===== src/rtl/mul_div_pkg.sv =====
// Shared definitions for the iterative multiply/divide unit: operation
// encoding, controller state encoding and small decode helpers.
package mul_div_pkg;

  localparam logic [1:0] OP_MUL  = 2'b00;
  localparam logic [1:0] OP_MULU = 2'b01;
  localparam logic [1:0] OP_DIV  = 2'b10;
  localparam logic [1:0] OP_DIVU = 2'b11;

  typedef enum logic [1:0] {
    ST_IDLE  = 2'd0,
    ST_CALC  = 2'd1,
    ST_FIXUP = 2'd2,
    ST_DONE  = 2'd3
  } state_e;

  // Signed variants work on magnitudes and correct the sign afterwards.
  function automatic logic is_signed(input logic [1:0] op);
    return (op == OP_MUL) || (op == OP_DIV);
  endfunction

  function automatic logic is_div(input logic [1:0] op);
    return (op == OP_DIV) || (op == OP_DIVU);
  endfunction

endpackage


===== src/rtl/mul_div_sign_fix.sv =====
// Conditional two's-complement negation of a {hi, lo} pair. With wide_i set
// the pair is treated as one 2*WIDTH value (product) negated by neg_hi_i;
// otherwise each half is negated on its own flag (operands, quotient/remainder).
module mul_div_sign_fix #(
  parameter int WIDTH = 16
) (
  input  logic [WIDTH-1:0] hi_i,
  input  logic [WIDTH-1:0] lo_i,
  input  logic             neg_hi_i,
  input  logic             neg_lo_i,
  input  logic             wide_i,
  output logic [WIDTH-1:0] hi_o,
  output logic [WIDTH-1:0] lo_o
);

  localparam int W2 = 2 * WIDTH;

  logic [W2-1:0] wide_neg_s;

  // Select negated or pass-through halves according to the requested mode.
  always_comb begin
    wide_neg_s = (~{hi_i, lo_i}) + W2'(1);
    if (wide_i) begin
      if (neg_hi_i) begin
        {hi_o, lo_o} = wide_neg_s;
      end else begin
        {hi_o, lo_o} = {hi_i, lo_i};
      end
    end else begin
      hi_o = neg_hi_i ? ((~hi_i) + WIDTH'(1)) : hi_i;
      lo_o = neg_lo_i ? ((~lo_i) + WIDTH'(1)) : lo_i;
    end
  end

endmodule


===== src/rtl/mul_div_unit.sv =====
// Iterative multiply/divide unit: shift-add multiply and restoring divide,
// one bit per cycle, producing a double-width {hi, lo} result.
// Optional build macro MUL_DIV_EARLY_OUT_EN: multiplies finish as soon as the
// remaining multiplier bits are zero.
module mul_div_unit
  import mul_div_pkg::*;
#(
  parameter int WIDTH = 16,
  parameter int CNT_W = $clog2(WIDTH + 1)
) (
  input  logic             clk,
  input  logic             rst,
  input  logic             start,
  input  logic [1:0]       op,
  input  logic [WIDTH-1:0] a,
  input  logic [WIDTH-1:0] b,
  input  logic             flush,
  output logic             busy,
  output logic             done,
  output logic [WIDTH-1:0] result_hi,
  output logic [WIDTH-1:0] result_lo,
  output logic             div_by_zero
);

  localparam int W2 = 2 * WIDTH;

  state_e           state_q;
  logic [1:0]       op_q;
  logic             sgn_hi_q, sgn_lo_q;
  logic [W2-1:0]    acc_q, acc_d;     // MUL: product; DIV: remainder in low half
  logic [W2-1:0]    aux_q, aux_d;     // MUL: shifted multiplicand; DIV: divisor
  logic [WIDTH-1:0] mpl_q, mpl_d;     // MUL: multiplier; DIV: dividend -> quotient
  logic [CNT_W-1:0] cnt_q;
  logic             busy_q, done_q, dbz_q;
  logic [WIDTH-1:0] res_hi_q, res_lo_q;

  logic             signed_op_s;
  logic [WIDTH-1:0] abs_a_s, abs_b_s;
  logic [WIDTH-1:0] fix_hi_in_s, fix_lo_in_s, fix_hi_s, fix_lo_s;
  logic [WIDTH:0]   div_shift_s, div_diff_s;
  logic             last_step_s;

  assign signed_op_s = is_signed(op);

  mul_div_sign_fix #(.WIDTH(WIDTH)) u_opnd_fix (
    .hi_i     (a),
    .lo_i     (b),
    .neg_hi_i (signed_op_s & a[WIDTH-1]),
    .neg_lo_i (signed_op_s & b[WIDTH-1]),
    .wide_i   (1'b0),
    .hi_o     (abs_a_s),
    .lo_o     (abs_b_s)
  );

  assign fix_hi_in_s = is_div(op_q) ? acc_q[WIDTH-1:0] : acc_q[W2-1:WIDTH];
  assign fix_lo_in_s = is_div(op_q) ? mpl_q : acc_q[WIDTH-1:0];

  mul_div_sign_fix #(.WIDTH(WIDTH)) u_res_fix (
    .hi_i     (fix_hi_in_s),
    .lo_i     (fix_lo_in_s),
    .neg_hi_i (sgn_hi_q),
    .neg_lo_i (sgn_lo_q),
    .wide_i   (~is_div(op_q)),
    .hi_o     (fix_hi_s),
    .lo_o     (fix_lo_s)
  );

  // One iteration of shift-add multiply or restoring shift-subtract divide.
  always_comb begin
    acc_d       = acc_q;
    aux_d       = aux_q;
    mpl_d       = mpl_q;
    div_shift_s = {acc_q[WIDTH-1:0], mpl_q[WIDTH-1]};
    div_diff_s  = div_shift_s - {1'b0, aux_q[WIDTH-1:0]};
    if (is_div(op_q)) begin
      if (div_diff_s[WIDTH]) begin
        acc_d = {{WIDTH{1'b0}}, div_shift_s[WIDTH-1:0]};
      end else begin
        acc_d = {{WIDTH{1'b0}}, div_diff_s[WIDTH-1:0]};
      end
      mpl_d = {mpl_q[WIDTH-2:0], ~div_diff_s[WIDTH]};
    end else begin
      if (mpl_q[0]) begin
        acc_d = acc_q + aux_q;
      end else begin
        acc_d = acc_q;
      end
      aux_d = {aux_q[W2-2:0], 1'b0};
      mpl_d = {1'b0, mpl_q[WIDTH-1:1]};
    end
  end

`ifdef MUL_DIV_EARLY_OUT_EN
  // Multiplicand is pre-shifted, so the product is already aligned once the
  // multiplier runs out of set bits.
  assign last_step_s = (cnt_q == CNT_W'(1)) ||
                       (!is_div(op_q) && (mpl_d == {WIDTH{1'b0}}));
`else
  assign last_step_s = (cnt_q == CNT_W'(1));
`endif

  // Controller FSM with registered busy/done/result outputs.
  always_ff @(posedge clk or negedge rst) begin
    if (!rst) begin
      state_q  <= ST_IDLE;
      op_q     <= 2'b00;
      sgn_hi_q <= 1'b0;
      sgn_lo_q <= 1'b0;
      acc_q    <= {W2{1'b0}};
      aux_q    <= {W2{1'b0}};
      mpl_q    <= {WIDTH{1'b0}};
      cnt_q    <= {CNT_W{1'b0}};
      busy_q   <= 1'b0;
      done_q   <= 1'b0;
      dbz_q    <= 1'b0;
      res_hi_q <= {WIDTH{1'b0}};
      res_lo_q <= {WIDTH{1'b0}};
    end else begin
      case (state_q)
        ST_IDLE: begin
          done_q <= 1'b0;
          if (start && !flush) begin
            op_q <= op;
            if (is_div(op) && (b == {WIDTH{1'b0}})) begin
              res_hi_q <= a;
              res_lo_q <= {WIDTH{1'b1}};
              dbz_q    <= 1'b1;
              done_q   <= 1'b1;
              state_q  <= ST_DONE;
            end else begin
              dbz_q   <= 1'b0;
              busy_q  <= 1'b1;
              cnt_q   <= CNT_W'(WIDTH);
              acc_q   <= {W2{1'b0}};
              state_q <= ST_CALC;
              if (is_div(op)) begin
                aux_q    <= {{WIDTH{1'b0}}, abs_b_s};
                mpl_q    <= abs_a_s;
                sgn_hi_q <= signed_op_s & a[WIDTH-1];
                sgn_lo_q <= signed_op_s & (a[WIDTH-1] ^ b[WIDTH-1]);
              end else begin
                aux_q    <= {{WIDTH{1'b0}}, abs_a_s};
                mpl_q    <= abs_b_s;
                sgn_hi_q <= signed_op_s & (a[WIDTH-1] ^ b[WIDTH-1]);
                sgn_lo_q <= signed_op_s & (a[WIDTH-1] ^ b[WIDTH-1]);
              end
            end
          end
        end
        ST_CALC: begin
          if (flush) begin
            busy_q  <= 1'b0;
            state_q <= ST_IDLE;
          end else begin
            acc_q <= acc_d;
            aux_q <= aux_d;
            mpl_q <= mpl_d;
            cnt_q <= cnt_q - CNT_W'(1);
            if (last_step_s) begin
              state_q <= ST_FIXUP;
            end
          end
        end
        ST_FIXUP: begin
          busy_q <= 1'b0;
          if (flush) begin
            state_q <= ST_IDLE;
          end else begin
            res_hi_q <= fix_hi_s;
            res_lo_q <= fix_lo_s;
            done_q   <= 1'b1;
            state_q  <= ST_DONE;
          end
        end
        ST_DONE: begin
          done_q  <= 1'b0;
          state_q <= ST_IDLE;
        end
        default: begin
          busy_q  <= 1'b0;
          done_q  <= 1'b0;
          state_q <= ST_IDLE;
        end
      endcase
    end
  end

  assign busy        = busy_q;
  assign done        = done_q;
  assign result_hi   = res_hi_q;
  assign result_lo   = res_lo_q;
  assign div_by_zero = dbz_q;

endmodule


===== config.mk =====
export PLATFORM = asap7
export DESIGN_NAME = mul_div_unit
export DESIGN_NICKNAME = d
export VERILOG_FILES = /design/src/rtl/mul_div_pkg.sv /design/src/rtl/mul_div_sign_fix.sv /design/src/rtl/mul_div_unit.sv
export SDC_FILE = /design/constraint.sdc
export NUM_CORES = 1
export LEC_CHECK = 0
export BUFFER_PORTS_ARGS = -buffer_cell BUFx2_ASAP7_75t_R
export CORE_MARGIN = 1
export CORE_UTILIZATION = 25
export CORNER = WC
export DETAILED_ROUTE_END_ITERATION = 8
export PLACE_DENSITY = 0.48
export SLEW_MARGIN = 20
export SYNTH_ARGS = -nofsm -noshare
export SYNTH_HDL_FRONTEND = slang
export SYNTH_HIERARCHICAL = 1
export SYNTH_MINIMUM_KEEP_SIZE = 0
export SYNTH_SLANG_ARGS = --single-unit
export TNS_END_PERCENT = 50

===== constraint.sdc =====
# times in ps, capacitances in fF
create_clock -name clk -period 1480 [get_ports clk]
set_input_delay 296 -clock clk [delete_from_list [all_inputs] [get_ports clk]]
set_output_delay 296 -clock clk [all_outputs]
set_load 5 [all_outputs]

===== asap7_excerpts/config.mk =====
# From asap7/config.mk (excerpt)
# The design's config.mk overrides what is set with ?=.
export DONT_USE_CELLS          = *x1p*_ASAP7* *xp*_ASAP7*
export DONT_USE_CELLS          += SDF* ICG*
export IO_PLACER_H             ?= M4
export IO_PLACER_V             ?= M5
export MIN_ROUTING_LAYER       ?= M2
export MIN_CLK_ROUTING_LAYER   ?= M4
export MAX_ROUTING_LAYER       ?= M7

===== asap7_excerpts/tech.lef =====
# From asap7/lef/asap7_tech_1x_201209.lef (excerpt)
LAYER M1
  TYPE ROUTING ;
  DIRECTION VERTICAL ;
  PITCH 0.036 ;
  WIDTH 0.018 ;
END M1
LAYER M2
  TYPE ROUTING ;
  DIRECTION HORIZONTAL ;
  WIDTH 0.018 ;
  PITCH 0.045 0.036 ;
END M2
LAYER M3
  TYPE ROUTING ;
  DIRECTION VERTICAL ;
  PITCH 0.036 ;
  WIDTH 0.018 ;
END M3
LAYER M4
  TYPE ROUTING ;
  DIRECTION HORIZONTAL ;
  PITCH 0.048 ;
  WIDTH 0.024 ;
END M4
LAYER M5
  TYPE ROUTING ;
  DIRECTION VERTICAL ;
  PITCH 0.048 ;
  WIDTH 0.024 ;
END M5
LAYER M6
  TYPE ROUTING ;
  DIRECTION HORIZONTAL ;
  PITCH 0.064 ;
  WIDTH 0.032 ;
END M6
LAYER M7
  TYPE ROUTING ;
  DIRECTION VERTICAL ;
  PITCH 0.064 ;
  WIDTH 0.032 ;
  TYPE ROUTING ;
  DIRECTION VERTICAL ;
END M7
# From asap7/lef/asap7sc7p5t_28_R_1x_220121a.lef (excerpt)
SITE asap7sc7p5t
  CLASS CORE ;
  SIZE 0.054 BY 0.270 ;
END asap7sc7p5t

===== asap7_excerpts/setRC.tcl =====
# From asap7/setRC.tcl (excerpt)
# kohm/um and fF/um, for estimates until the routed wires are extracted.
set_layer_rc -layer M2 -resistance 4.62311E-02 -capacitance 1.84542E-01
set_layer_rc -layer M3 -resistance 3.63251E-02 -capacitance 1.53955E-01
set_layer_rc -layer M4 -resistance 2.03083E-02 -capacitance 1.89434E-01
set_layer_rc -layer M5 -resistance 1.93005E-02 -capacitance 1.71593E-01
set_layer_rc -layer M6 -resistance 1.18619E-02 -capacitance 1.76146E-01
set_layer_rc -layer M7 -resistance 1.25311E-02 -capacitance 1.47030E-01
set_wire_rc -signal -resistance 3.23151E-02 -capacitance 1.73323E-01
set_wire_rc -clock -resistance 5.13971E-02 -capacitance 1.44549E-01

===== asap7_excerpts/cells.lib =====
/* Excerpt of the cell library that the flow read, with its values unchanged. Cells: for some kinds
   of gate, the type with the most instances after synthesis of the first run. It also covers part
   of the worst setup path after layout of the first run. Delay tables are given for some arcs of
   that path, cut to the rows and columns near its slews and loads. Where several tables fit an
   arc's edges, the slowest sets its delay; tables that set no delay on this path are left out. All
   files have the units and conditions of the first. Everything else is left out. */
/* asap7/lib/NLDM/asap7sc7p5t_AO_RVT_SS_nldm_211120.lib.gz */
library (asap7sc7p5t_AO_RVT_SS_nldm_211120) {
  delay_model : table_lookup;
  capacitive_load_unit (1,ff);
  leakage_power_unit : "1pW";
  time_unit : "1ps";
  voltage_unit : "1V";
  nom_temperature : 100;
  nom_voltage : 0.63;
  operating_conditions (PVT_0P63V_100C) {
    process : 1;
    temperature : 100;
    voltage : 0.63;
  }
  lu_table_template (delay_template_7x7_x1) {
    variable_1 : input_net_transition;
    variable_2 : total_output_net_capacitance;
  }
  cell (AO21x1_ASAP7_75t_R) {
    area : 0.08748;
    leakage_power () {
      value : 1595.57;
    }
    pin (Y) {
      direction : output;
      function : "(A1 * A2) + (B)";
      timing () {
        related_pin : "B";
        timing_sense : positive_unate;
        timing_type : combinational;
        when : "(!A1 * A2)";
        cell_rise (delay_template_7x7_x1) {
          index_1 ("40, 80, 160, 320");
          index_2 ("0.72, 1.44, 2.88, 5.76, 11.52, 23.04");
          values ( \
            "30.6768, 35.6699, 45.143, 63.7159, 100.612, 174.238", \
            "38.6171, 43.681, 53.1996, 71.8767, 108.809, 182.415", \
            "49.503, 54.7643, 64.3441, 82.9674, 120.145, 193.583", \
            "64.017, 69.8778, 79.7196, 98.3889, 135.352, 209.259" \
          );
        }
      }
    }
    pin (A1) {
      direction : input;
      capacitance : 0.514506;
    }
    pin (A2) {
      direction : input;
      capacitance : 0.528252;
    }
    pin (B) {
      direction : input;
      capacitance : 0.529141;
    }
  }
}
/* asap7/lib/NLDM/asap7sc7p5t_INVBUF_RVT_SS_nldm_220122.lib.gz */
library (asap7sc7p5t_INVBUF_RVT_SS_nldm_211120) {
  lu_table_template (delay_template_7x7_x1) {
    variable_1 : input_net_transition;
    variable_2 : total_output_net_capacitance;
  }
  cell (BUFx2_ASAP7_75t_R) {
    area : 0.0729;
    pin (Y) {
      direction : output;
      function : "A";
      timing () {
        related_pin : "A";
        timing_sense : positive_unate;
        timing_type : combinational;
        cell_rise (delay_template_7x7_x1) {
          index_1 ("5, 10, 20, 40, 80, 160, 320");
          index_2 ("5.76, 11.52, 23.04");
          values ( \
            "39.3654, 58.0474, 95.0163", \
            "41.1868, 59.9505, 96.839", \
            "44.8399, 63.53, 100.531", \
            "51.6744, 70.2806, 107.291", \
            "62.1418, 80.8792, 117.768", \
            "76.5867, 95.437, 132.318", \
            "96.8407, 115.442, 152.355" \
          );
        }
      }
    }
    pin (A) {
      direction : input;
      capacitance : 0.5065;
    }
  }
  cell (INVx3_ASAP7_75t_R) {
    area : 0.0729;
    pin (Y) {
      direction : output;
      function : "!A";
      timing () {
        related_pin : "A";
        timing_sense : negative_unate;
        timing_type : combinational;
        cell_fall (delay_template_7x7_x1) {
          index_1 ("160, 320");
          index_2 ("23.04, 46.08");
          values ( \
            "97.2567, 138.824", \
            "134.175, 191.672" \
          );
        }
      }
    }
    pin (A) {
      direction : input;
      capacitance : 1.64217;
    }
  }
}
/* asap7/lib/NLDM/asap7sc7p5t_OA_RVT_SS_nldm_211120.lib.gz */
library (asap7sc7p5t_OA_RVT_SS_nldm_211120) {
  lu_table_template (delay_template_7x7_x1) {
    variable_1 : input_net_transition;
    variable_2 : total_output_net_capacitance;
  }
  cell (OA21x2_ASAP7_75t_R) {
    area : 0.10206;
    leakage_power () {
      value : 2495.68;
    }
    pin (Y) {
      direction : output;
      function : "(A1 * B) + (A2 * B)";
      timing () {
        related_pin : "A2";
        timing_sense : positive_unate;
        timing_type : combinational;
        cell_rise (delay_template_7x7_x1) {
          index_1 ("10, 20, 40");
          index_2 ("1.44, 2.88, 5.76");
          values ( \
            "31.1378, 36.9426, 47.0642", \
            "34.4244, 40.1702, 50.2731", \
            "40.7443, 46.4653, 56.5357" \
          );
        }
      }
    }
    pin (A1) {
      direction : input;
      capacitance : 0.513005;
    }
    pin (A2) {
      direction : input;
      capacitance : 0.542924;
    }
    pin (B) {
      direction : input;
      capacitance : 0.531608;
    }
  }
}
/* asap7/lib/NLDM/asap7sc7p5t_SEQ_RVT_SS_nldm_220123.lib */
library (asap7sc7p5t_SEQ_RVT_SS_nldm_220123) {
  cell (DFFASRHQNx1_ASAP7_75t_R) {
    area : 0.37908;
    leakage_power () {
      value : 4004.39;
    }
    pin (QN) {
      direction : output;
      function : "IQN";
    }
    pin (CLK) {
      direction : input;
      capacitance : 0.433982;
    }
    pin (D) {
      direction : input;
      capacitance : 0.527811;
    }
    pin (RESETN) {
      direction : input;
      capacitance : 0.704025;
    }
    pin (SETN) {
      direction : input;
      capacitance : 1.02641;
    }
    ff (IQN,IQNN) {
      clear : "!SETN";
      clocked_on : "CLK";
      next_state : "!D";
      preset : "!RESETN";
    }
  }
}
/* asap7/lib/NLDM/asap7sc7p5t_SIMPLE_RVT_SS_nldm_211120.lib.gz */
library (asap7sc7p5t_SIMPLE_RVT_SS_nldm_211120) {
  lu_table_template (delay_template_7x7_x1) {
    variable_1 : input_net_transition;
    variable_2 : total_output_net_capacitance;
  }
  cell (NAND2x1_ASAP7_75t_R) {
    area : 0.08748;
    leakage_power () {
      value : 1019.9;
    }
    pin (Y) {
      direction : output;
      function : "(!A) + (!B)";
    }
    pin (A) {
      direction : input;
      capacitance : 0.924899;
    }
    pin (B) {
      direction : input;
      capacitance : 0.924444;
    }
  }
  cell (NAND2x2_ASAP7_75t_R) {
    area : 0.1458;
    pin (Y) {
      direction : output;
      function : "(!A) + (!B)";
      timing () {
        related_pin : "A";
        timing_sense : negative_unate;
        timing_type : combinational;
        cell_rise (delay_template_7x7_x1) {
          index_1 ("80, 160");
          index_2 ("11.52, 23.04");
          values ( \
            "75.4847, 112.696", \
            "102.763, 143.117" \
          );
        }
      }
    }
    pin (A) {
      direction : input;
      capacitance : 1.79122;
    }
    pin (B) {
      direction : input;
      capacitance : 1.91095;
    }
  }
  cell (OR4x1_ASAP7_75t_R) {
    area : 0.10206;
    pin (Y) {
      direction : output;
      function : "(A) + (B) + (C) + (D)";
      timing () {
        related_pin : "A";
        timing_sense : positive_unate;
        timing_type : combinational;
        cell_fall (delay_template_7x7_x1) {
          index_1 ("80, 160");
          index_2 ("0.72, 1.44");
          values ( \
            "67.2633, 73.7112", \
            "81.4114, 87.9599" \
          );
        }
      }
    }
    pin (A) {
      direction : input;
      capacitance : 0.553988;
    }
    pin (B) {
      direction : input;
      capacitance : 0.50988;
    }
    pin (C) {
      direction : input;
      capacitance : 0.505853;
    }
    pin (D) {
      direction : input;
      capacitance : 0.524946;
    }
  }
  cell (OR5x1_ASAP7_75t_R) {
    area : 0.11664;
    pin (Y) {
      direction : output;
      function : "(A) + (B) + (C) + (D) + (E)";
      timing () {
        related_pin : "C";
        timing_sense : positive_unate;
        timing_type : combinational;
        cell_fall (delay_template_7x7_x1) {
          index_1 ("10, 20, 40");
          index_2 ("2.88, 5.76, 11.52");
          values ( \
            "86.5638, 104.606, 135.54", \
            "88.3659, 106.487, 137.389", \
            "91.7795, 109.844, 140.758" \
          );
        }
      }
    }
    pin (A) {
      direction : input;
      capacitance : 0.483058;
    }
    pin (B) {
      direction : input;
      capacitance : 0.434739;
    }
    pin (C) {
      direction : input;
      capacitance : 0.433194;
    }
    pin (D) {
      direction : input;
      capacitance : 0.434474;
    }
    pin (E) {
      direction : input;
      capacitance : 0.47167;
    }
  }
}

---- Yosys cells after proc, flatten, opt, wreduce, memory -nomap -nowiden ----
Index checks and enable logic that the tools add are counted.
operators by class
  muxes and demuxes ....................... 56
  order comparisons ....................... 0
  bitwise operators ....................... 11
  eq/ne operators ......................... 17
  reductions and logical operators ........ 22
  divide/modulo/power cells ............... 0
  multipliers ............................. 0
  shifts and indexed selects .............. 0
  add/subtract/negate cells ............... 8
operator list
  operator                 count
  $mux W16                 23
  $mux W32                 9
  $pmux W32 S2             2
  $pmux W16 S2             3
  $add A16 B1 Y16 const B  4
  $not A16 Y16             4
  $add A32 B1 Y32 const B  1
  $add A32 B32 Y32         1
  $not A32 Y32             1
  $sub A17 B16 Y17         1
  $logic_not A16 Y1        1
  $mux W5                  3
  $ne A2 B2 Y1 const B     7
  $eq A2 B2 Y1 const B     6
  $reduce_and A4 Y1        3
  $mux W2                  5
  $pmux W5 S2              1
  $reduce_and A5 Y1        2
  $pmux W2 S4              1
  $mux W1                  7
  $ne A3 B3 Y1 const B     2
  $pmux W1 S3              2
  $reduce_and A2 Y1        3
  $reduce_bool A3 Y1       2
  12 further kinds         20
storage, ports and cells
  bits in read-only memories .............. 0
  register bits ........................... 126
  input bits .............................. 38
  RAM bits ................................ 0
  memories ................................ 0
  bits in latches ......................... 0
  logic and storage cells ................. 127
  output and inout bits ................... 35

---- Longest topological paths before layout ----
Gate-level depths: netlist of the first run.
  depth in word-level cells ............... 9
  depth in mapped cells ................... 16
  depth with buffers taken out ............ 13

---- By module ----
Netlist of the first run, hierarchy kept.
modules (own cells, without submodules)
  module            cells each  area each (um^2)  times used  sequential area each (um^2)
  mul_div_unit      1,243       158.222           1           47.385
  mul_div_sign_fix  107         12.189            2           0.000

---- Worst setup path after synthesis of the first run ----
Ideal clock, no wire load.
  kind .................................... register to register
  from .................................... reg op_q[1]
  to ...................................... reg res_hi_q[13], in the netlist result_hi[13]
  clock period less this slack ............ 823.2 ps
  arrival time ............................ 788.5 ps
  stages on the path, launching flop included .. 14
  buffers on the path ..................... 4
  slack ................................... 656.8 ps
  data required time ...................... 1,445.3 ps
  setup time .............................. 34.7 ps
  cell sequence ........................... DFFASRHQNx1 -> BUFx2 -> BUFx2 -> BUFx2 -> BUFx2 -> AOI21x1 -> OR5x1 -> OR3x1 -> OR4x1 -> AO22x1 -> XOR2x2 -> AND3x1 -> AO21x1 -> AO21x1
on the way
  word-level cells in the longest chain between the ends .. 9
  elaborated cells between the ends (all ways) .. 14
  classes of those cells .................. add/sub: 2; eq/ne: 2; mux: 7; bitwise: 2; reduce/logical: 1
ends and longest elaborated chain
  item                    line                    source
  from (decl)             mul_div_unit.sv:28      logic [1:0] op_q;
  from (signal assigned)  mul_div_unit.sv:123     op_q <= op;
  $eq A2 B2 Y1            mul_div_pkg.sv:23       return (op == OP_DIV) || (op == OP_DIVU);
  $logic_or A1 B1 Y1 *    mul_div_pkg.sv:23
  $mux W16 *              mul_div_unit.sv:56      assign fix_lo_in_s = is_div(op_q) ? mpl_q : acc_q[WIDTH-1:0];
  via fix_lo_in_s[4]      mul_div_unit.sv:39      logic [WIDTH-1:0] fix_hi_in_s, fix_lo_in_s, fix_hi_s, fix_lo_s;
  $not A32 Y32 *          mul_div_sign_fix.sv:22  wide_neg_s = (~{hi_i, lo_i}) + W2'(1);
  $add A32 B1 Y32 *       mul_div_sign_fix.sv:22
  $mux W16 *              mul_div_sign_fix.sv:24  if (neg_hi_i) begin
  $mux W16 *              mul_div_sign_fix.sv:23  if (wide_i) begin
  via fix_hi_s[13]        mul_div_unit.sv:39
  $mux W16 *              mul_div_unit.sv:166     if (flush) begin
  $pmux W16 S2 *          mul_div_unit.sv:119     case (state_q)
  to (signal assigned)    mul_div_unit.sv:116     res_hi_q <= {WIDTH{1'b0}};
  to (signal assigned)    mul_div_unit.sv:169     res_hi_q <= fix_hi_s;
  to (decl)               mul_div_unit.sv:35      logic [WIDTH-1:0] res_hi_q, res_lo_q;
The timed path passes the listed nets; every way through them passes the cells marked *. The select of a mux whose other input is x is not followed.
A chain may end at the register's enable or synchronous reset.

---- Final worst setup path of the first run ----
  from .................................... in op[1]
  to ...................................... reg acc_q[19]
on the way
  word-level cells in the longest chain between the ends .. 5
  elaborated cells between the ends (all ways) .. 6
  classes of those cells .................. eq/ne: 3; reduce/logical: 3
ends and longest elaborated chain
  item                           line                 source
  from (decl)                    mul_div_unit.sv:14   input logic [1:0] op,
  $eq A2 B2 Y1                   mul_div_pkg.sv:23
  $logic_or A1 B1 Y1 *           mul_div_pkg.sv:23
  $logic_and A1 B1 Y1 *          mul_div_unit.sv:124  if (is_div(op) && (b == {WIDTH{1'b0}})) begin
  $ne A2 B2 Y1 (no line) *       n/a
  $reduce_and A5 Y1 (no line) *  n/a
  to (signal assigned)           mul_div_unit.sv:109  acc_q <= {W2{1'b0}};
  to (signal assigned)           mul_div_unit.sv:134  acc_q <= {W2{1'b0}};
  to (decl)                      mul_div_unit.sv:30   logic [W2-1:0] acc_q, acc_d;
Mark *: on every way between the ends. The rest lies on a longest branch, timed or not.

---- The excerpt's cells in the synthesized netlist of the first run ----
cells by type
  library cell                   count  area (um^2)
  AO21x1                         151    13.209
  DFFASRHQNx1                    125    47.385
  OA21x2                         120    12.247
  NAND2x1                        113    9.885
  BUFx2                          107    7.800
  OR4x1                          30     3.062
  OR5x1                          10     1.166
  NAND2x2                        1      0.146
  INVx3                          1      0.073
  types not in the excerpt (39)  799    87.626
  total                          1,457  182.600

---- Worst setup path after layout of the first run, arc by arc ----
Extracted parasitics: loads include the wires, and delays are computed at the effective capacitance, not at the whole load.
start of the path
  kind .................................... input to register
  arrival at the input port ............... 296.0 ps
arcs
  library cell  pins   edge in and out  wire delay to the input (ps)  input transition (ps)  fanout  load capacitance (fF)  cell delay (ps)  arrival at the output (ps)
  BUFx2         A->Y   rise->rise       0.1                           0.2                    32      20.39                  81.4             377.5
  INVx3         A->Y   rise->fall       7.2                           161.6                  36      24.35                  98.0             482.7
  OR4x1         A->Y   fall->fall       3.3                           119.0                  1       0.50                   72.2             558.1
  OR5x1         D->Y   fall->fall       0.0                           21.9                   1       0.47                   70.5             628.6
  OR5x1         C->Y   fall->fall       0.0                           22.8                   8       7.30                   114.6            743.2
  NAND2x2       A->Y   fall->rise       1.4                           95.9                   19      20.36                  107.7            852.4
  AO21x1        B->Y   rise->rise       6.3                           173.0                  14      12.52                  126.1            984.8
  BUFx2         A->Y   rise->rise       2.8                           193.3                  11      7.82                   87.2             1,074.7
  AO21x1        B->Y   rise->rise       0.9                           66.6                   1       0.77                   36.3             1,112.0
  OA21x2        A2->Y  rise->rise       0.1                           20.2                   1       0.69                   31.5             1,143.5
at the end point
  arrival time ............................ 1,143.6 ps
  data required time ...................... 1,554.8 ps
  slack ................................... 411.2 ps

==> results.toml, run 1 <==
[outcome]
status = "complete, no violations"

[drt]
drtIter0Drc = 259
routed_wirelength_um = 4790
drc = 0
vias_per_cell = 7.44
first_pass_iters = 6
wl_per_cell_um = 2.61
num_vias = 13642
ant_nets = 0

[worst_setup_path]
startpoint = "op[1]"
critPathRequiredTime_ps = 1555
slowest_delay_ps = 126
worstPathMaxFanout = 36
r2r-start = "op_q[1]$_DFFE_PN0P_"
critPathSlowestCell = "AO21x1"
cp_cell_sequence = "BUFx2 > INVx3 > OR4x1 > OR5x1 > OR5x1 > NAND2x2 > AO21x1 > BUFx2 > AO21x1 > OA21x2"
crit_buf_inv = 3
startpoint_type = "input pin"
r2r_cells = 12
r2r_slack_ps = 638
critPathKind = "in2reg"
cp_top_family = "simple AND/OR/NAND/NOR gates"
worst-path-stages = 10
crit_path_end_kind = "register"
reg2reg_to = "result_hi[4]$_DFFE_PN0P_"
cp.arrival_ps = 1144
crit_end = "acc_q[19]$_DFFE_PN0P_"

[timing]
finalSetupViolations = 0
skew_ps = 12.7
slew_headroom = 0.233
fmax_mhz = 936
period_share = 0.722
rsz0062_at_grt = "false"
setup_ws_ps = 411
worst_pin_slew_ps = 245
min_period_ps = 1069
finalSetupTns_ps = 0
maxSlewViolCount = 0
final_hold_viol_count = 0

[min_path]
hold_class = "reg2reg"

[place]
dpl.hpwl_um = 3780
place_congestion = 0.557
port_buffers = 72
dp_slack_ps = 320

[pwr]
p_int_uw = 441
combPwrFrac = 0.643
sw_frac_of_total = 0.420
pwr-share-seq = 0.211
p_switching_uw = 320
cellPowerDensity_nw_per_um2 = 3810
peakVddDrop_mv = 1.30
p_clk_frac = 0.146
leakage_uw = 2.13

[cts]
clk_latency_ps = 119
h-tree-depth = 4
clk_pin_slew_ps = 17
cts_buffers = 17
cts.sinks = 125
clk_path_buf_depth = 2
postCtsSetupBuffers = 0
cts_root_buf = "BUFx8"
post_cts_resized = 0
tritoncts = "done"
cts_hold_buf = 0

[grt]
grt_pass1_vias = 12096
grt_pass1_wl_um = 7150
grt_overflow = 0
grt_use_total = 0.0684
grt_max_degree = 65

[floorplan]
core_area_um2 = 720
die_area_um2 = 842
ios = 73
die_h_um = 29.0
rows = 99
initial_utilization = 0.254
chipWidth_um = 29.0

[synth]
yosysTopAreaCell = "DFFASRHQNx1"
syn_area_per_cell_um2 = 0.125
async_flop_share = 1.00
syn_inst = 1457
ys_types = 48
synth_area_leaders = "DFFASRHQNx1, AO21x1, OA21x2, XNOR2x2, XOR2x2"
synth_ff_type = "DFFASRHQNx1"
synth_area_um2 = 183
ys_ff_latch = 125
seq_area_frac_synth = 0.260
synth_top_area_share = 0.260
synth_warnings = 34

[finish]
final_cell_mix = "AO21x1, DFFASRHQNx1, TIEHIx1"
final_common_cell = "AO21x1"
drive_above_1_share = 0.402
fin_nets = 1615
diodes = 0
area_delta_synth_final_pct = 9.66

[run]
maxCapViolCount = 0
-- cell usage after synthesis, types with 4 or more instances --
cell type,count
BUFx3,7
AND3x1,62
OR3x1,50
OA21x2,120
XNOR2x2,76
AND2x2,89
AO21x1,151
AO22x1,6
OAI21x1,34
INVx1,106
BUFx2,107
AOI211x1,4
XOR2x2,75
NAND3x1,6
OAI22x1,21
BUFx6f,7
NOR2x1,23
OR5x1,10
NAND2x1,113
OA211x2,40
AO32x1,6
DFFASRHQNx1,125
AO221x1,18
OR2x2,47
AND5x1,5
MAJx2,48
AOI21x1,38
OR4x1,30
-- worst min path at each step --
stage | from | end | depth (start not counted)
final | div_by_zero$_DFFE_PN0P_ | div_by_zero$_DFFE_PN0P_ | 1
after global routing | sgn_hi_q$_DFFE_PN0P_ | sgn_hi_q$_DFFE_PN0P_ | 1
after CTS | sgn_hi_q$_DFFE_PN0P_ | sgn_hi_q$_DFFE_PN0P_ | 1
after detailed placement | div_by_zero$_DFFE_PN0P_ | div_by_zero$_DFFE_PN0P_ | 1
after global placement | sgn_lo_q$_DFFE_PN0P_ | sgn_lo_q$_DFFE_PN0P_ | 1
after floorplan | div_by_zero$_DFFE_PN0P_ | div_by_zero$_DFFE_PN0P_ | 1
-- state kept, by name (all words and copies together), names as in the netlist --
signal	count
sgn_lo_q	1
mpl_q	16
state_q	2
sgn_hi_q	1
busy	1
done	1
result_lo	16
aux_q	32
op_q	1
result_hi	16
acc_q	32
div_by_zero	1
cnt_q	5
-- layout make-up --
class                      instances  area (um2)
sequential                       125        47.4
fill                            3441         520
timing repair buffer              93        7.46
tie                              131        5.73
multi-input combinational       1097         121
inverter                         110        4.88
clock buffer                      26        6.66
tap                              248        7.23
clock inverter                     4       0.306
-- layer usage --
| metal | track usage | up-vias | wire (um) |
|---|---|---|---|
| M6 | 0 | 0 | 0 |
| M2 | 0.173 | 7909 | 2140 |
| M5 | 0.0113 | 0 | 56 |
| M3 | 0.133 | 575 | 2280 |
| M4 | 0.0166 | 48 | 311 |
| M7 | 0 | - | 0 |
| M1 | - | 5110 | - |
-- metrics by stage --
step	std cells	power (uW)	util	area [um2]	hold slack, ps
2_1_floorplan	1586	593	-	188	80.3
3_3_place_gp	1799	650	0.267	192	85.1
3_5_place_dp	1801	651	0.267	193	84.1
4_1_cts	1831	765	0.277	200	85.0
5_1_grt	1834	794	0.278	200	88.2
6_report	1834	764	0.278	200	85.5
-- cells by family after synthesis --
logic type / synth area share
AO/OA/AOI/OAI: 0.266
XOR/XNOR: 0.135
adder cells (fa/ha/maj): 0.0367
buffers and inverters: 0.0797
flip-flops: 0.260
other: 0.000479
AND/OR/NAND/NOR: 0.223
-- power by group through the flow --
stage / clock, uW / sequential, uW / combinational (uW)
after floorplan: 0 / 130 / 462
after global placement: 0 / 162 / 488
after detailed placement: 0 / 162 / 489
after CTS: 113 / 161 / 491
after global routing: 116 / 164 / 514
final: 112 / 161 / 491
No activity file was read; power rests on OpenSTA's default activity.
==> run 2: changes to the inputs <==
--- a/config.mk
+++ b/config.mk
@@ -10,7 +10,7 @@
 export CORE_UTILIZATION = 25
 export CORNER = WC
 export DETAILED_ROUTE_END_ITERATION = 8
-export PLACE_DENSITY = 0.48
+export PLACE_DENSITY = 0.49
 export SLEW_MARGIN = 20
 export SYNTH_ARGS = -nofsm -noshare
 export SYNTH_HDL_FRONTEND = slang
==> constraint.sdc (replaced) <==
# times in ps, capacitances in fF
create_clock -name clk -period 974 [get_ports clk]
set_input_delay 194.8 -clock clk [delete_from_list [all_inputs] [get_ports clk]]
set_output_delay 194.8 -clock clk [all_outputs]
set_load 5 [all_outputs]
==> run 2 against run 1 <==
Setup slack got worse by 250 ps; combinational power up 54%; sequential power up 52%; routed wire length increased by 4.5%; clock skew decreased by 4.2 ps; non-clock buffer count increased by 4; first-iteration DRC count increased by 25%; clock power grew 58%; largest cell class unchanged; largest power group unchanged.
==> results.toml, run 2 (synthesized netlist as in run 1, its figures left out) <==
[timing]
skew_ps = 8.54
period_share = 0.833
worst_pin_slew_ps = 224
min_period_ps = 811
slew_headroom = 0.301
maxSlewViolCount = 0
finalSetupViolations = 0
fmax_mhz = 1230
rsz0062_at_grt = "false"
fin_hold_ws_ps = 85.5
final_hold_viol_count = 0
setup_ws_ps = 163
finalSetupTns_ps = 0

[floorplan]
chipWidth_um = 29.0
rows = 99
ios = 73
core_area_um2 = 720
die_h_um = 29.0
die_area_um2 = 842
initial_utilization = 0.254

[cts]
clk_latency_ps = 119
tritoncts = "done"
clk_pin_slew_ps = 18
cts_buffers = 17
postCtsSetupBuffers = 0
h-tree-depth = 4
post_cts_resized = 0
cts_hold_buf = 0
clk_path_buf_depth = 2
cts.sinks = 125
cts_root_buf = "BUFx8"

[grt]
grt.m3_usage = 0.136
grt_overflow = 0
grt_pass1_vias = 12145
m4_usage = 0.0196
grt_pass1_wl_um = 7380
grt_max_degree = 96
gr-max-usage-layer = "M2"
grt_use_total = 0.0718
grt_use_m2 = 0.183

[finish]
drive_above_1_share = 0.404
fin_nets = 1619
diodes = 0
seqCellArea_um2 = 47.4
area_delta_synth_final_pct = 10.1
multiInputGateArea_um2 = 121
final_common_cell = "AO21x1"
fillers = 3351
final_cell_mix = "AO21x1, DFFASRHQNx1, TIEHIx1"
top_regs = "acc_q x32, aux_q x32"
final_area_um2 = 201

[drt]
num_vias = 13975
wl_m3_um = 2360
wl_per_cell_um = 2.72
wl_m2_um = 2200
routed_wirelength_um = 5000
vias_per_cell = 7.60
first_pass_iters = 4
drtIter0Drc = 325
dr_wl_m4_um = 368
ant_nets = 0
drc = 0

[pwr]
leakage_uw = 2.14
peakVddDrop_mv = 1.64
cellPowerDensity_nw_per_um2 = 5840
totalPowerFinal_uw = 1170

[outcome]
status = "complete, no violations"

[run]
maxCapViolCount = 0

[worst_setup_path]
startpoint_type = "register"
cp.arrival_ps = 893
slowest_delay_ps = 98
crit_path_end_kind = "register"
cp_common_cell = "AO21x1"
worstPathMaxFanout = 16
cp_cell_sequence = "INVx1 > BUFx2 > AND2x2 > AOI21x1 > OR5x1 > OR4x1 > AND2x2 > AO21x1 > XOR2x2 > AND3x1 > AO21x1 > AO21x1"
critPathKind = "reg2reg"
critPathSlowestCell = "DFFASRHQNx1"
critPathRequiredTime_ps = 1055

[place]
dpl.hpwl_um = 3790
place_congestion = 0.574
dpl_cell_area_um2 = 193
port_buffers = 72
dp_slack_ps = 167

[min_path]
hold_class = "reg2reg"
## run 2: changes by cell type in the layout (fill, tap and decap cells not counted), moves of 2 or more
cell   change
BUFx5      -3
BUFx2      +7
BUFx8      +2
BUFx3      +2
## run 2: where the power goes
group | internal, uW | switching (uW) | total (uW)
clock | 119 | 57.3 | 177
sequential | 171 | 72.6 | 244
combinational | 389 | 363 | 754
total | 680 | 493 | 1170
## run 2: path summary, 6_finish.rpt
path | from | to | slack (ps) | depth (start not counted)
worst max-delay path | op_q[1]$_DFFE_PN0P_ | result_hi[6]$_DFFE_PN0P_ | 163 | 12
worst min-delay path | sgn_lo_q$_DFFE_PN0P_ | sgn_lo_q$_DFFE_PN0P_ | 86 | 1
worst max register to register | op_q[1]$_DFFE_PN0P_ | result_hi[6]$_DFFE_PN0P_ | 163 | 12
worst min register to register | sgn_lo_q$_DFFE_PN0P_ | sgn_lo_q$_DFFE_PN0P_ | 86 | 1
max in group asynchronous | rst | mpl_q[9]$_DFFE_PN0P_ | 639 | 2
min in group asynchronous | rst | result_hi[8]$_DFFE_PN0P_ | 114 | 1
## run 2: metrics by stage
| stage | cells | util |
|---|---|---|
| after floorplan | 1586 | - |
| after global placement | 1806 | 0.268 |
| after detailed placement | 1806 | 0.268 |
| after CTS | 1838 | 0.278 |
| after global routing | 1840 | 0.279 |
| final | 1840 | 0.279 |
## run 2: area by class of cell
class | count | share of cell area
tie cells | 131 | 0.0285
inverters | 110 | 0.0243
clock inverters | 3 | 0.00109
well taps | 248 | 0.0360
flip-flops and latches | 125 | 0.236
clock buffers | 29 | 0.0353
repair buffers | 97 | 0.0393
multi-input cells | 1097 | 0.600
## run 2: layer usage
layer,share of wire,vias up
M1,-,5118
M2,0.44,8100
M3,0.47,687
M4,0.074,70
M5,0.015,0
M6,0,0
M7,0,-
## run 2: worst max-delay path, delay by kind of cell (launching register included)
kind            cells  cell delay (ps)
simple gates        5              318
buf+inv             2              182
compound gates      4              122
flops               1               98
xor+xnor            1               51
==> run 3: changes to the inputs <==
--- a/config.mk
+++ b/config.mk
@@ -10,7 +10,7 @@
 export CORE_UTILIZATION = 25
 export CORNER = WC
 export DETAILED_ROUTE_END_ITERATION = 8
-export PLACE_DENSITY = 0.49
+export PLACE_DENSITY = 0.48
 export SLEW_MARGIN = 20
 export SYNTH_ARGS = -nofsm -noshare
 export SYNTH_HDL_FRONTEND = slang
==> constraint.sdc (replaced) <==
# times in ps, capacitances in fF
create_clock -name clk -period 790 [get_ports clk]
set_input_delay 158 -clock clk [delete_from_list [all_inputs] [get_ports clk]]
set_output_delay 158 -clock clk [all_outputs]
set_load 5 [all_outputs]
==> run 3 against run 2 <==
Register-to-register slack worse by 150 ps; sequential share of layout area is 0.056 points lower; sequential power is 18% higher; cell count is 0.65% higher; via count is 0.35% higher; combinational power is 25% higher; critical path type unchanged; highest routed layer unchanged.
==> results.toml, run 3 (synthesized netlist as in run 1, its figures left out) <==
[timing]
period_share = 0.981
maxSlewViolCount = 0
fmax_mhz = 1290
skew_ps = 9.64
final_hold_viol_count = 0
finalSetupTns_ps = 0
min_period_ps = 775
finalSetupViolations = 0
rsz0062_at_grt = "false"
worst_pin_slew_ps = 231
fin_hold_ws_ps = 62.7
slew_headroom = 0.277

[finish]
diodes = 0
final_cell_mix = "AO21x1, DFFASRHQNx1, TIEHIx1"
top_regs = "acc_q x32, aux_q x32"
final_area_um2 = 201
drive_above_1_share = 0.408
fin_cells = 1852
final_common_cell = "AO21x1"
fin_nets = 1632
area_delta_synth_final_pct = 10.3
fillers = 3337

[place]
place_congestion = 0.562
port_buffers = 72
dpl.hpwl_um = 3820
dpl_cell_area_um2 = 194
dp.cells = 1821

[outcome]
status = "complete, no violations"

[drt]
dr_wl_m4_um = 321
drc = 0
wl_m3_um = 2370
vias_per_cell = 7.57
ant_nets = 0
num_vias = 14024
drtIter0Drc = 369
wl_per_cell_um = 2.68
wl_m2_um = 2170
first_pass_iters = 5
routed_wirelength_um = 4960

[worst_setup_path]
startpoint_type = "register"
reg2reg_to = "result_hi[13]$_DFFE_PN0P_"
cp.arrival_ps = 854
r2r-start = "op_q[1]$_DFFE_PN0P_"
startpoint = "op_q[1]$_DFFE_PN0P_"
critPathRequiredTime_ps = 869
worstPathMaxFanout = 84
r2r_slack_ps = 15
critPathKind = "reg2reg"
crit_end = "result_hi[13]$_DFFE_PN0P_"
r2r_cells = 10
crit_path_end_kind = "register"

[cts]
clk_pin_slew_ps = 19
clk_path_buf_depth = 2
postCtsSetupBuffers = 0
tritoncts = "done"
cts_hold_buf = 0
cts_root_buf = "BUFx8"
clk_latency_ps = 117
h-tree-depth = 4
post_cts_resized = 0
cts_buffers = 17
cts.sinks = 125

[grt]
grt_overflow = 0
grt_use_total = 0.0706
grt_pass1_wl_um = 7360
grt_max_degree = 85
grt_pass1_vias = 12300

[pwr]
cellPowerDensity_nw_per_um2 = 7160
peakVddDrop_mv = 2.69
leakage_uw = 2.15

[floorplan]
rows = 99
core_area_um2 = 720
die_area_um2 = 842
initial_utilization = 0.254
ios = 73
die_h_um = 29.0
chipWidth_um = 29.0

[min_path]
hold_class = "in2async"

[run]
maxCapViolCount = 0
==> run 3: cell count changes in the layout (fill, tap and decap cells not counted) <==
cell | before | now
INVx5 | 0 | 1
BUFx24 | 1 | 0
BUFx8 | 6 | 3
BUFx2 | 94 | 101
BUFx6f | 2 | 5
INVx3 | 4 | 3
BUFx10 | 3 | 4
BUFx16f | 17 | 16
INVx4 | 0 | 4
BUFx5 | 1 | 3
==> run 3: area by class of cell <==
cell class	instances	area, um2	area share
tie cells	131	5.73	0.0284
repair buffers	110	8.54	0.0424
clock buffers	24	6.55	0.0325
flip-flops and latches	125	47.4	0.235
clock inverters	7	0.598	0.00297
multi-input cells	1097	121	0.598
inverters	110	4.88	0.0242
well taps	248	7.23	0.0359
==> run 3: stage by stage <==
step	utilization	total power (uW)	setup slack, ps
6_report	0.280	1440	15.3
5_1_grt	0.280	1500	0.184
4_1_cts	0.280	1450	32.1
3_5_place_dp	0.270	1230	42.9
3_3_place_gp	0.270	1230	38.7
2_1_floorplan	-	1110	7.50
==> run 3: layer usage <==
layer	track usage	vias to the layer above	share of wire
M2	0.177	8180	0.44
M4	0.0162	57	0.065
M1	-	5145	-
M3	0.137	642	0.48
M6	0	0	0
M5	0.0140	0	0.017
M7	0	-	0
==> run 3: worst max-delay path, cell delays in order, from the launching register on <==
cell	delay, ps
DFFASRHQNx1	92
BUFx6f	98
AOI21x1	63
OR5x1	106
OR3x1	80
OR4x1	74
AO22x1	49
XOR2x2	51
AND3x1	36
AO21x1	25
AO21x1	29
==> run 3: worst min path at each step <==
stage | startpoint | end | slack [ps] | cells after the start
after floorplan | div_by_zero$_DFFE_PN0P_ | div_by_zero$_DFFE_PN0P_ | 80 | 1
after global placement | sgn_hi_q$_DFFE_PN0P_ | sgn_hi_q$_DFFE_PN0P_ | 84 | 1
after detailed placement | div_by_zero$_DFFE_PN0P_ | div_by_zero$_DFFE_PN0P_ | 85 | 1
after CTS | rst | result_hi[7]$_DFFE_PN0P_ | 65 | 1
after global routing | rst | result_hi[7]$_DFFE_PN0P_ | 64 | 1
final | rst | result_hi[7]$_DFFE_PN0P_ | 63 | 1
==> run 3: report_power, final <==
part | switching [uW] | leakage, uW | internal [uW]
Sequential | 76.0 | 0.276 | 211
Combinational | 459 | 1.72 | 482
Clock | 73.4 | 0.151 | 141
